===== config.mk =====
export PLATFORM = ihp-sg13g2
export DESIGN_NAME = tamper_ctrl
export DESIGN_NICKNAME = d
export VERILOG_FILES = /design/src/rtl/tamper_ctrl.sv
export SDC_FILE = /design/constraint.sdc
export NUM_CORES = 1
export LEC_CHECK = 0
export BUFFER_PORTS_ARGS = -buffer_cell sg13g2_buf_4
export CAP_MARGIN = 30
export CORE_MARGIN = 22
export CORE_UTILIZATION = 59
export DETAILED_ROUTE_END_ITERATION = 16
export PLACE_DENSITY = 0.86
export SLEW_MARGIN = 30
export SYNTH_ARGS = -nofsm -noshare
export SYNTH_HDL_FRONTEND = slang
export SYNTH_SLANG_ARGS = --single-unit

===== constraint.sdc =====
create_clock -name clk_i -period 2.38 [get_ports clk_i]
set_input_delay 0.357 -clock clk_i [delete_from_list [all_inputs] [get_ports clk_i]]
set_output_delay 0.357 -clock clk_i [all_outputs]
set_load 0.02 [all_outputs]

===== src/rtl/tamper_ctrl.sv =====
// In-line serial monitor tamper controller: passes the stream through with one
// cycle of latency and XOR-corrupts the byte following a programmed trigger byte.
module tamper_ctrl #(
    parameter int unsigned BYTE_W = 8,
    parameter int unsigned HIT_W  = 4
) (
    input  logic              clk_i,
    input  logic              rst_i,
    input  logic              serial_in_i,
    input  logic              start_i,
    input  logic              enable_i,
    input  logic              arm_i,
    input  logic              disarm_i,
    input  logic              one_shot_i,
    input  logic [BYTE_W-1:0] match_byte_i,
    input  logic [BYTE_W-1:0] flip_mask_i,
    output logic              serial_out_o,
    output logic              start_o,
    output logic              enable_o,
    output logic              match_o,
    output logic              corrupt_o,
    output logic              armed_o,
    output logic [HIT_W-1:0]  hit_count_o
);

    localparam int unsigned    IDX_W    = (BYTE_W > 1) ? $clog2(BYTE_W) : 1;
    localparam logic [IDX_W-1:0] LAST_IDX = IDX_W'(BYTE_W - 1);
    localparam logic [HIT_W-1:0] HIT_MAX  = '1;

    typedef enum logic [2:0] {
        S_IDLE,
        S_ARMED,
        S_HUNT,
        S_CORRUPT,
        S_DONE
    } state_e;

    state_e            state_q, state_d;
    logic [IDX_W-1:0]  idx_q, idx_d;
    logic [BYTE_W-1:0] shift_q, shift_d;
    logic [BYTE_W-1:0] match_q, match_d;
    logic [BYTE_W-1:0] mask_q, mask_d;
    logic              one_shot_q, one_shot_d;
    logic [HIT_W-1:0]  hits_q, hits_d;
    logic              ser_q, ser_d;
    logic              start_q, start_d;
    logic              en_q, en_d;
    logic              match_pulse_q, match_pulse_d;
    logic              corrupt_q, corrupt_d;
    logic              armed_q, armed_d;

    logic              restart;
    logic [IDX_W-1:0]  cur_idx;
    logic              byte_done;
    logic [BYTE_W-1:0] byte_val;
    logic              flip;
    logic              capture;

    // Bit framing, FSM and registered output values
    always_comb begin
        restart   = enable_i & start_i;
        cur_idx   = restart ? '0 : idx_q;
        byte_done = enable_i & (cur_idx == LAST_IDX);
        byte_val  = BYTE_W'({shift_q, serial_in_i});

        state_d       = state_q;
        idx_d         = idx_q;
        shift_d       = shift_q;
        match_d       = match_q;
        mask_d        = mask_q;
        one_shot_d    = one_shot_q;
        hits_d        = hits_q;
        match_pulse_d = 1'b0;
        corrupt_d     = 1'b0;
        flip          = 1'b0;
        capture       = 1'b0;

        if (!enable_i) begin
            idx_d = '0;
        end else begin
            idx_d   = byte_done ? '0 : cur_idx + IDX_W'(1);
            shift_d = byte_val;
        end

        if (disarm_i) begin
            state_d = S_IDLE;
        end else begin
            case (state_q)
                S_IDLE, S_DONE: begin
                    if (arm_i) begin
                        state_d = S_ARMED;
                        capture = 1'b1;
                    end
                end
                S_ARMED: begin
                    if (arm_i) begin
                        capture = 1'b1;
                    end else if (restart) begin
                        state_d = S_HUNT;
                    end
                end
                S_HUNT: begin
                    if (!enable_i) begin
                        state_d = S_ARMED;
                    end else if (byte_done && (byte_val == match_q)) begin
                        state_d       = S_CORRUPT;
                        match_pulse_d = 1'b1;
                    end
                end
                S_CORRUPT: begin
                    if (!enable_i) begin
                        state_d = S_ARMED;
                    end else if (restart) begin
                        state_d = S_HUNT;
                    end else begin
                        // Victim bits never feed the matcher; the next byte is hunted afresh
                        flip      = mask_q[LAST_IDX - cur_idx];
                        corrupt_d = 1'b1;
                        if (byte_done) begin
                            hits_d  = (hits_q == HIT_MAX) ? hits_q : hits_q + HIT_W'(1);
                            state_d = one_shot_q ? S_DONE : S_HUNT;
                        end
                    end
                end
                default: state_d = S_IDLE;
            endcase
        end

        if (capture) begin
            match_d    = match_byte_i;
            mask_d     = flip_mask_i;
            one_shot_d = one_shot_i;
            hits_d     = '0;
        end

        ser_d   = serial_in_i ^ flip;
        start_d = start_i;
        en_d    = enable_i;
        armed_d = (state_d != S_IDLE);
    end

    always_ff @(posedge clk_i or posedge rst_i) begin
        if (rst_i) begin
            state_q       <= S_IDLE;
            idx_q         <= '0;
            shift_q       <= '0;
            match_q       <= '0;
            mask_q        <= '0;
            one_shot_q    <= 1'b0;
            hits_q        <= '0;
            ser_q         <= 1'b0;
            start_q       <= 1'b0;
            en_q          <= 1'b0;
            match_pulse_q <= 1'b0;
            corrupt_q     <= 1'b0;
            armed_q       <= 1'b0;
        end else begin
            state_q       <= state_d;
            idx_q         <= idx_d;
            shift_q       <= shift_d;
            match_q       <= match_d;
            mask_q        <= mask_d;
            one_shot_q    <= one_shot_d;
            hits_q        <= hits_d;
            ser_q         <= ser_d;
            start_q       <= start_d;
            en_q          <= en_d;
            match_pulse_q <= match_pulse_d;
            corrupt_q     <= corrupt_d;
            armed_q       <= armed_d;
        end
    end

    assign serial_out_o = ser_q;
    assign start_o      = start_q;
    assign enable_o     = en_q;
    assign match_o      = match_pulse_q;
    assign corrupt_o    = corrupt_q;
    assign armed_o      = armed_q;
    assign hit_count_o  = hits_q;

endmodule

# Word level (Yosys, flattened, before mapping)
# Index checks and enable logic that the tools add are counted.
# classes
add_sub_neg	3
eq_ne	10
bitwise	3
magnitude_cmp	1
muxes	38
reduce_logical	9
# ops
op	n
3-bit two-way mux	13
4-bit two-way mux	7
1-bit two-way mux	16
3-bit one-hot mux with 4 select lines	1
8-bit equality test	1
3-bit by 2-bit equality test with 1-bit output (second input constant)	2
3-bit equality test (second input constant)	2
6-bit AND reduction	1
2-bit nonzero test	3
4-bit by 1-bit adder with 4-bit output (second input constant)	1
4-bit equality test (second input constant)	1
3-bit by 4-bit less-than comparator with 1-bit output (second input constant)	1
2-bit by 1-bit inequality test with 1-bit output (second input constant)	2
3-bit by 1-bit adder with 3-bit output (second input constant)	1
1-bit binary-select mux with 3-bit select	1
3-bit by 1-bit equality test with 1-bit output (second input constant)	1
3-bit logical NOT	1
3-bit nonzero test	1
3-bit OR reduction	1
3-bit subtractor (first input constant)	1
1-bit bitwise AND	2
2-bit inequality test (second input constant)	1
2-bit OR reduction	1
1-bit logical AND	1
1-bit bitwise XOR	1
# word_totals
out_inout_bits	10
regBits	40

# Longest topological paths before layout
# Gate-level depths: netlist (run 1).
# logic_depth
word_depth	10
depth_mapped	6
ltp_nobuf	5

# Least setup slack after synthesis (run 1)
# Ideal clock, no wire load.
# synth_timing
path_type	input to register
startpoint	input port enable_i
endpoint	register hits_q[2], in the netlist hit_count_o[2]
stages	6
arrival_time_ps	1114
slack_ps	1148
setup_ps	118
n_path_buf	1
path_cell_list	nor2b_2 and4_2 and4_1 buf_8 nand4_1 and3_1
# synth_via
elab_chain_len	6
elab_cells_between_ends	8
# synth_lines
element	line_no	rtl
start: declaration	11	input logic enable_i,
1-bit bitwise AND	61	restart = enable_i & start_i;
3-bit two-way mux	62	cur_idx = restart ? '0 : idx_q;
3-bit equality test	63	byte_done = enable_i & (cur_idx == LAST_IDX);
1-bit bitwise AND	63	
2-bit nonzero test (no source line)	--	
6-bit AND reduction (no source line) (*)	--	
end signal: assignment	164	hits_q <= hits_d;
end: declaration	44	logic [HIT_W-1:0] hits_q, hits_d;
# Every way passes the cells marked *; elsewhere a longest branch is shown, timed or not.
# A chain may end at the register's enable or synchronous reset.

# Worst setup path after layout (run 1)
# layout_timing
startpoint	register state_q[1]
endpoint	register match_q[7]
# layout_via
elab_chain_len	4
elab_cells_between_ends	6
# layout_lines
element	line_no	rtl
start: declaration	38	state_e state_q, state_d;
start signal: assignment	158	state_q <= state_d;
3-bit by 1-bit equality test with 1-bit output (tied with other cells)	88	case (state_q)
3-bit OR reduction (no source line) (*)	--	
1-bit two-way mux (*)	--	
1-bit two-way mux (*)	85	if (disarm_i) begin
end signal: assignment	161	match_q <= match_d;
end: declaration	41	logic [BYTE_W-1:0] match_q, match_d;
# Marked as above.

==> flow_metrics.env, run 1 <==
export IMPL_outcome="complete, no violations"
export IMPL_num_antenna_cells=0
export IMPL_reg2regPathDepth=5
export IMPL_crit_path_end_kind="register"
export IMPL_multiInputGateArea_um2=1220
export IMPL_synth_area_um2=3280
export IMPL_die_h_um=119
export IMPL_numClockSinks=40
export IMPL_via_count=1187
export IMPL_r2r_end="match_q[7]"
export IMPL_fillerInstances=216
export IMPL_worst_hold_slack_ns=0.251
export IMPL_grt_max_degree=9
export IMPL_r2r_start="state_q[1]"
export IMPL_numPortBuffers=33
export IMPL_critPathArrivalTime_ns=1.35
export IMPL_ys_flop_type="dfrbpq_1"
export IMPL_worstPathMaxFanout=7
export IMPL_clkTransAtPathRegs_ns=0.04
export IMPL_yosys_warnings=1
export IMPL_synth_top_area_share_pct=59.8
export IMPL_rsz0062_at_grt="no"
export IMPL_syn_num_nets=168
export IMPL_fmax_ghz=0.805
export IMPL_synth_area_leader_cell="dfrbpq_1"
export IMPL_dp_hpwl_mm=4.21
export IMPL_numCtsBuffers=9
export IMPL_grt_pass1_wl_mm=8.47
export IMPL_peakVddDrop_v=0.00202
export IMPL_yosys_cell_count_top_type="dfrbpq_1"
export IMPL_rows=19
export IMPL_cp_slowest_cell="buf_1"
export IMPL_tns_ns=0
export IMPL_ys_ff_latch=40
export IMPL_ff_latch_area_um2=1960
export IMPL_synth_area_leaders="dfrbpq_1 (60%), mux2_1 (14%), xnor2_1 (4.9%)"
export IMPL_dieArea_um2=14100
export IMPL_power_density_nw_per_um2=375
export IMPL_clk_latency_ns=0.22
export IMPL_postSynthAreaPerCell_um2=22.8
export IMPL_cp_required_ns=2.48
export IMPL_viasPerCell=6.18
export IMPL_skew_ns=0.00616
export IMPL_ctsResizeCount=0
export IMPL_setup_violations=0
export IMPL_p_leak_nw=121
export IMPL_clock_root_buffer="buf_4"
export IMPL_hold_buffers=0
export IMPL_tap_cell_count=0
export IMPL_antenna_found_initial=0
export IMPL_yosys_top_cells_count="dfrbpq_1 (40), mux2_1 (25), xnor2_1 (11)"
export IMPL_cts_setup_buffers=0
export IMPL_fp_dieW_um=119
export IMPL_cts_max_level=3
export IMPL_grt_pass1_vias=1299
export IMPL_cts_buffer_depth=2
export IMPL_timing_max_transition_violations_final=0
export IMPL_relSlewSlack_pct=90.8
export IMPL_period_share_pct=52.2
export IMPL_overflow=0
export IMPL_drv_cap=0
export IMPL_max_stage_delay_ns=0.23
export IMPL_worst_pin_slew_ns=0.230
export IMPL_crit_chain="or2_1, a21oi_1, nand2_1, buf_1, mux2_1"
export IMPL_core_um2=5340
export IMPL_gp_routability_congestion=0.491
export IMPL_drv_fanout=0
export IMPL_hold_violations=0
export IMPL_drt_iter0_drc=37
export IMPL_antenna_left=0
export IMPL_worst_setup_path_type="reg2reg"
export IMPL_seq_area_frac_synth_pct=59.8
export IMPL_setup_worst_path_start="state_q[1]"
export IMPL_nets=218
export IMPL_endpoint="match_q[7]"
export IMPL_synth_distinct_cells=29
export IMPL_rrSetupSlack_ns=1.14
export IMPL_num_io_pins=34
export IMPL_cp_start_kind="register"
export IMPL_cts_tree="built"
export IMPL_final_layout_size_suffix_gt1_share_pct=24.0
export IMPL_hold_class="in2reg"
export IMPL_period_minus_slack_ns=1.24
export IMPL_start_util_pct=61.4
export IMPL_postRouteWirelength_mm=5.34
export IMPL_drc=0
export IMPL_wl_per_cell_um=27.8
export IMPL_area_growth_pct=18.7
export IMPL_grt_usage_pct=5.63
export IMPL_drtPass1Iterations=4
export IMPL_synthCells=144
[worst min-delay path by stage]
stage	slack (ns)	from	cells after the start	end
floorplan	0.30	one_shot_q	1	one_shot_q
global placement	0.30	hit_count_o[0]	2	hit_count_o[0]
detailed placement	0.31	hit_count_o[0]	2	hit_count_o[0]
CTS	0.24	start_i	1	start_o
global route	0.22	start_i	1	start_o
finish	0.25	start_i	1	start_o
[logic make-up after synthesis]
group,share of synthesized area (%)
buffers and inverters,3.04
multiplexers,13.8
flip-flops,59.8
AO/OA/AOI/OAI,4.32
XOR/XNOR,4.87
AND/OR/NAND/NOR,14.2
[area by class of cell]
type	count	area share [%]
inverters	4	0.559
repair buffers	44	14.4
multi-input cells	95	31.3
clock buffers	9	3.36
flip-flops and latches	40	50.3
[cells in the final DEF (no fill, tap or decap)]
master | netlist | final
dfrbpq_1 | 40 | 40
and4_2 | 1 | 1
nand2_1 | 5 | 5
nor2b_2 | 1 | 1
nor2_1 | 3 | 3
inv_1 | 4 | 4
or3_1 | 2 | 2
mux2_1 | 25 | 25
nor4_1 | 2 | 2
and4_1 | 3 | 3
nand3b_1 | 1 | 1
and3_1 | 3 | 3
nand2b_1 | 4 | 4
a21o_1 | 3 | 3
nand4_1 | 4 | 4
and2_1 | 3 | 3
nand3_1 | 8 | 8
nor2_2 | 1 | 1
o21ai_1 | 3 | 3
buf_1 | 1 | 10
buf_2 | 1 | 1
xnor2_1 | 11 | 11
or2_1 | 3 | 3
buf_4 | 1 | 42
nor2b_1 | 2 | 2
a221oi_1 | 2 | 2
a22oi_1 | 1 | 1
a21oi_1 | 4 | 4
[per-layer routing]
layer / routed length (µm) / global-route usage [%] / vias to the layer above
Metal1: - / - / 640
Metal2: 2870 / 14.5 / 516
Metal3: 2340 / 8.64 / 31
Metal4: 133 / 0.170 / 0
Metal5: 0 / 0 / -
[where the power goes]
group / switching (mW) / total [mW] / internal, mW
sequential: 0.0375 / 1.03 / 0.997
combinational: 0.0516 / 0.144 / 0.0920
clock: 0.141 / 0.280 / 0.138
total: 0.230 / 1.46 / 1.23
[flip-flops by register name (all words and copies together) (netlist names)]
signal,cells
armed_o,1
corrupt_o,1
enable_o,1
hit_count_o,4
idx_q,3
mask_q,8
match_o,1
match_q,8
one_shot_q,1
serial_out_o,1
shift_q,7
start_o,1
state_q,3
[stage by stage]
step	area, µm²	util (%)	total power [mW]	setup slack (ns)	instances
floorplan	3280	-	1.13	1.12	144
global placement	3760	70.4	1.18	0.996	183
detailed placement	3760	70.4	1.19	0.960	183
CTS	3890	72.8	1.47	1.14	192
global route	3890	72.8	1.51	1.04	192
finish	3890	72.8	1.46	1.14	192
[worst max-delay path, delay by kind of cell, from the launching register on]
kind / cells / cell delay (ns)
AO/OA/AOI/OAI: 1 / 0.15
flip-flops: 1 / 0.22
AND/OR/NAND/NOR: 2 / 0.34
multiplexers: 1 / 0.18
buffers and inverters: 1 / 0.23
No activity file was read; power rests on OpenSTA's default activity.
==> run 2, diff against run 1 <==
CORE_UTILIZATION = 55   (was 59)
PLACE_DENSITY = 0.81   (was 0.86)
clock period = 1.2 ns   (was 2.38 ns; I/O delays follow)
==> flow_metrics.env, run 2 (synthesized netlist as in run 1, its figures left out) <==
export IMPL_rows=20
export IMPL_skew_ns=0.00227
export IMPL_numPortBuffers=33
export IMPL_gp_routability_congestion=0.502
export IMPL_die_h_um=121
export IMPL_tns_ns=0
export IMPL_r2r_end="hit_count_o[2]"
export IMPL_grt_pass1_vias=1382
export IMPL_fin_area_um2=3980
export IMPL_final_cells=197
export IMPL_num_antenna_cells=0
export IMPL_drt_iter0_drc=77
export IMPL_reg2regPathDepth=5
export IMPL_sequentialPowerShare_pct=70.6
export IMPL_final_common_cell="buf_4"
export IMPL_fin_util_pct=68.6
export IMPL_internal_power_mw=2.44
export IMPL_hold_class="in2reg"
export IMPL_wl_metal4_um=271
export IMPL_critPathArrivalTime_ns=1.24
export IMPL_p_leak_nw=141
export IMPL_postRouteWirelength_mm=5.74
export IMPL_drc=0
export IMPL_fillerInstances=273
export IMPL_timing_max_transition_violations_final=0
export IMPL_grt_max_degree=9
export IMPL_fp_dieW_um=121
export IMPL_switchingPower_mw=0.461
export IMPL_rrSetupSlack_ns=0.07
export IMPL_drv_cap=0
export IMPL_core_um2=5810
export IMPL_grt_usage_pct=5.91
export IMPL_nets=223
export IMPL_cp_start_kind="register"
export IMPL_setup_worst_path_start="state_q[2]"
export IMPL_grt_pass1_wl_mm=9.06
export IMPL_hold_buffers=0
export IMPL_ctsResizeCount=0
export IMPL_dp_hpwl_mm=4.58
export IMPL_cts_max_level=3
export IMPL_drv_fanout=0
export IMPL_cts_setup_buffers=0
export IMPL_period_share_pct=94.3
export IMPL_cts_buffer_depth=2
export IMPL_outcome="complete, no violations"
export IMPL_r2r_start="state_q[2]"
export IMPL_hold_violations=0
export IMPL_tap_cell_count=0
export IMPL_dpl_cell_area_um2=3850
export IMPL_num_io_pins=34
export IMPL_numCtsBuffers=9
export IMPL_layout_common_cells="buf_4 (42), dfrbpq_1 (40), mux2_1 (25)"
export IMPL_cp_required_ns=1.31
export IMPL_antenna_left=0
export IMPL_viasPerCell=6.50
export IMPL_clkPwrFrac_pct=19.0
export IMPL_rsz0062_at_grt="no"
export IMPL_drtPass1Iterations=4
export IMPL_swShare_pct=15.9
export IMPL_wl_metal3_mm=2.39
export IMPL_wl_per_cell_um=29.1
export IMPL_final_layout_size_suffix_gt1_share_pct=23.9
export IMPL_relSlewSlack_pct=91.0
export IMPL_power_density_nw_per_um2=730
export IMPL_clk_latency_ns=0.22
export IMPL_dp_cells=188
export IMPL_clkTransAtPathRegs_ns=0.04
export IMPL_overflow=0
export IMPL_worst_pin_slew_ns=0.227
export IMPL_endpoint="hit_count_o[2]"
export IMPL_largestRegisters="mask_q x8, match_q x8, shift_q x7"
export IMPL_peakVddDrop_v=0.00765
export IMPL_cts_tree="built"
export IMPL_crit_path_end_kind="register"
export IMPL_via_count=1281
export IMPL_antenna_found_initial=0
export IMPL_numClockSinks=40
export IMPL_dieArea_um2=14700
export IMPL_setup_violations=0
export IMPL_clock_root_buffer="buf_4"
export IMPL_fmax_ghz=0.884
export IMPL_worst_setup_path_type="reg2reg"
export IMPL_period_minus_slack_ns=1.13
export IMPL_start_util_pct=56.5
export IMPL_drt_metal2_wl_mm=3.08
export IMPL_worstPathMaxFanout=6
export IMPL_area_growth_pct=21.4
export IMPL_combPwrFrac_pct=10.4
-- run 2: changes by cell type in the layout (fill, tap and decap cells not counted), sizes merged --
cell  before  now
buf       53   58
-- run 2: cell type report --
type                       count  area [µm²]  share of cell area (%)
sequential                    40        1960                    49.2
multi-input combinational     95        1220                    30.6
timing repair buffer          49         650                    16.3
clock buffer                   9         131                    3.28
inverter                       4        21.8                   0.547
-- run 2: worst max-delay path, cell delays in order (launching register included) --
cell      delay, ns
dfrbpq_1       0.20
nor2_2         0.11
and4_2         0.21
and4_1         0.23
a21o_1         0.13
and3_1         0.12
-- run 2: stage by stage --
stage / setup WS (ns) / hold WS (ns) / total power [mW]
after CTS: 0.0785 / 0.0552 / 2.93
final: 0.0689 / 0.0661 / 2.90
after floorplan: 0.116 / 0.212 / 2.25
after detailed placement: 0.0182 / 0.296 / 2.37
after global placement: 0.0703 / 0.293 / 2.35
after global routing: 0.00608 / 0.0438 / 3.01
-- run 2: how the worst min path moves through the flow --
stage	start	depth (start not counted)	endpoint	slack, ns
after CTS	start_i	1	start_o	0.06
after global placement	start_i	1	start_o	0.29
after global routing	start_i	1	start_o	0.04
after floorplan	enable_i	0	enable_o	0.21
final	start_i	1	start_o	0.07
after detailed placement	start_i	1	start_o	0.30
-- run 2: power by group through the flow --
stage	logic [mW]	clock network, mW	registers [mW]
after floorplan	0.198	0	2.05
after global placement	0.292	0	2.06
after detailed placement	0.302	0	2.07
after CTS	0.305	0.569	2.05
after global routing	0.332	0.612	2.06
final	0.302	0.553	2.05
-- run 2: routing by layer --
layer	up-vias	global-route usage, %	share of wire [%]
Metal5	-	0	0
Metal4	0	0.435	4.7
Metal3	49	8.45	42
Metal2	580	15.8	54
Metal1	652	-	-
==> run 3, diff against run 2 <==
CORE_ASPECT_RATIO = 0.8   (was not set)
CORE_UTILIZATION = 34   (was 55)
GPL_ROUTABILITY_DRIVEN = 0   (was not set)
PLACE_DENSITY = not set   (was 0.81)
==> flow_metrics.env, run 3 (synthesized netlist as in run 1, its figures left out) <==
export IMPL_ff_latch_area_um2=1960
export IMPL_ctsResizeCount=0
export IMPL_r2r_start="state_q[2]"
export IMPL_peakVddDrop_v=0.00435
export IMPL_fin_area_um2=3970
export IMPL_viasPerCell=5.87
export IMPL_crit_path_end_kind="register"
export IMPL_skew_ns=0.00704
export IMPL_dp_cells=188
export IMPL_dieArea_um2=20300
export IMPL_tns_ns=0
export IMPL_grt_pass1_vias=1293
export IMPL_area_growth_pct=21.0
export IMPL_power_density_nw_per_um2=729
export IMPL_hold_buffers=0
export IMPL_worst_pin_slew_ns=0.231
export IMPL_cts_buffer_depth=2
export IMPL_drt_iter0_drc=58
export IMPL_path_depth=5
export IMPL_multiInputGateArea_um2=1220
export IMPL_setup_worst_path_start="state_q[2]"
export IMPL_cp_slowest_cell="and4_1"
export IMPL_cp_start_kind="register"
export IMPL_rsz0062_at_grt="no"
export IMPL_worstPathMaxFanout=6
export IMPL_antenna_left=0
export IMPL_die_h_um=132
export IMPL_rows=23
export IMPL_critPathArrivalTime_ns=1.22
export IMPL_hold_violations=0
export IMPL_hold_class="in2reg"
export IMPL_grt_max_degree=9
export IMPL_r2r_end="hit_count_o[2]"
export IMPL_grt_usage_pct=3.96
export IMPL_nets=223
export IMPL_fp_dieW_um=154
export IMPL_drtPass1Iterations=4
export IMPL_drv_fanout=0
export IMPL_start_util_pct=34.5
export IMPL_crit_buf_inv=0
export IMPL_setup_violations=0
export IMPL_drc=0
export IMPL_layout_common_cells="buf_4 (43), dfrbpq_1 (40), mux2_1 (25)"
export IMPL_core_um2=9510
export IMPL_fmax_ghz=0.908
export IMPL_endpoint="hit_count_o[2]"
export IMPL_final_common_cell="buf_4"
export IMPL_cts_setup_buffers=0
export IMPL_drv_cap=0
export IMPL_antenna_found_initial=0
export IMPL_numCtsBuffers=9
export IMPL_num_io_pins=34
export IMPL_worst_setup_path_type="reg2reg"
export IMPL_cp_top_family="simple AND/OR/NAND/NOR gates"
export IMPL_clkTransAtPathRegs_ns=0.04
export IMPL_postRouteWirelength_mm=5.32
export IMPL_period_minus_slack_ns=1.10
export IMPL_numPortBuffers=33
export IMPL_dpl_cell_area_um2=3840
export IMPL_fillerInstances=569
export IMPL_cts_max_level=3
export IMPL_period_share_pct=91.8
export IMPL_clock_root_buffer="buf_4"
export IMPL_largestRegisters="mask_q x8, match_q x8, shift_q x7"
export IMPL_max_stage_delay_ns=0.24
export IMPL_wl_per_cell_um=27.0
export IMPL_p_leak_nw=371
export IMPL_cts_tree="built"
export IMPL_num_antenna_cells=0
export IMPL_numClockSinks=40
export IMPL_relSlewSlack_pct=90.8
export IMPL_clk_latency_ns=0.23
export IMPL_worst_hold_slack_ns=0.0671
export IMPL_crit_chain="nor2_2, and4_2, and4_1, a21o_1, and3_1"
export IMPL_timing_max_transition_violations_final=0
export IMPL_via_count=1156
export IMPL_overflow=0
export IMPL_outcome="complete, no violations"
export IMPL_tap_cell_count=0
export IMPL_total_power_mw=2.89
export IMPL_rrSetupSlack_ns=0.1
export IMPL_reg2regPathDepth=5
export IMPL_dp_hpwl_mm=4.19
export IMPL_cp_required_ns=1.32
export IMPL_final_cells=197
export IMPL_final_layout_size_suffix_gt1_share_pct=24.4
export IMPL_grt_pass1_wl_mm=8.57
-- run 3: worst register-to-register path, stage delays in order, from the launching register on --
cell	delay (ns)
dfrbpq_1	0.19
nor2_2	0.10
and4_2	0.21
and4_1	0.24
a21o_1	0.13
and3_1	0.11
-- run 3: per-stage QoR --
step	util (%)	setup slack, ns
after floorplan	-	0.116
after global placement	40.3	0.0640
after detailed placement	40.3	0.0374
after CTS	41.7	0.108
after global routing	41.7	0.0373
final	41.7	0.0989
-- run 3: area by class of cell --
class | count | share of cell area (%)
Sequential cell | 40 | 49.4
Clock buffer | 9 | 3.29
Multi-Input combinational cell | 95 | 30.7
Timing Repair Buffer | 49 | 16.0
Inverter | 4 | 0.549
-- run 3: worst min path at each step --
stage	endpoint	depth (start not counted)	start	slack, ns
CTS	start_o	1	start_i	0.05
global placement	start_o	1	start_i	0.29
finish	start_o	1	start_i	0.07
floorplan	enable_o	0	enable_i	0.21
detailed placement	start_o	1	start_i	0.30
global route	start_o	1	start_i	0.04
-- run 3: metal layers --
| layer | global-route usage [%] | wire, µm | up-vias |
|---|---|---|---|
| Metal1 | - | - | 650 |
| Metal2 | 9.65 | 2740 | 498 |
| Metal3 | 6.54 | 2560 | 8 |
| Metal4 | 0 | 13 | 0 |
| Metal5 | 0 | 0 | - |
-- run 3: where the power goes --
| group | switching (mW) | internal, mW |
|---|---|---|
| clock | 0.279 | 0.274 |
| combinational | 0.103 | 0.191 |
| sequential | 0.0662 | 1.98 |
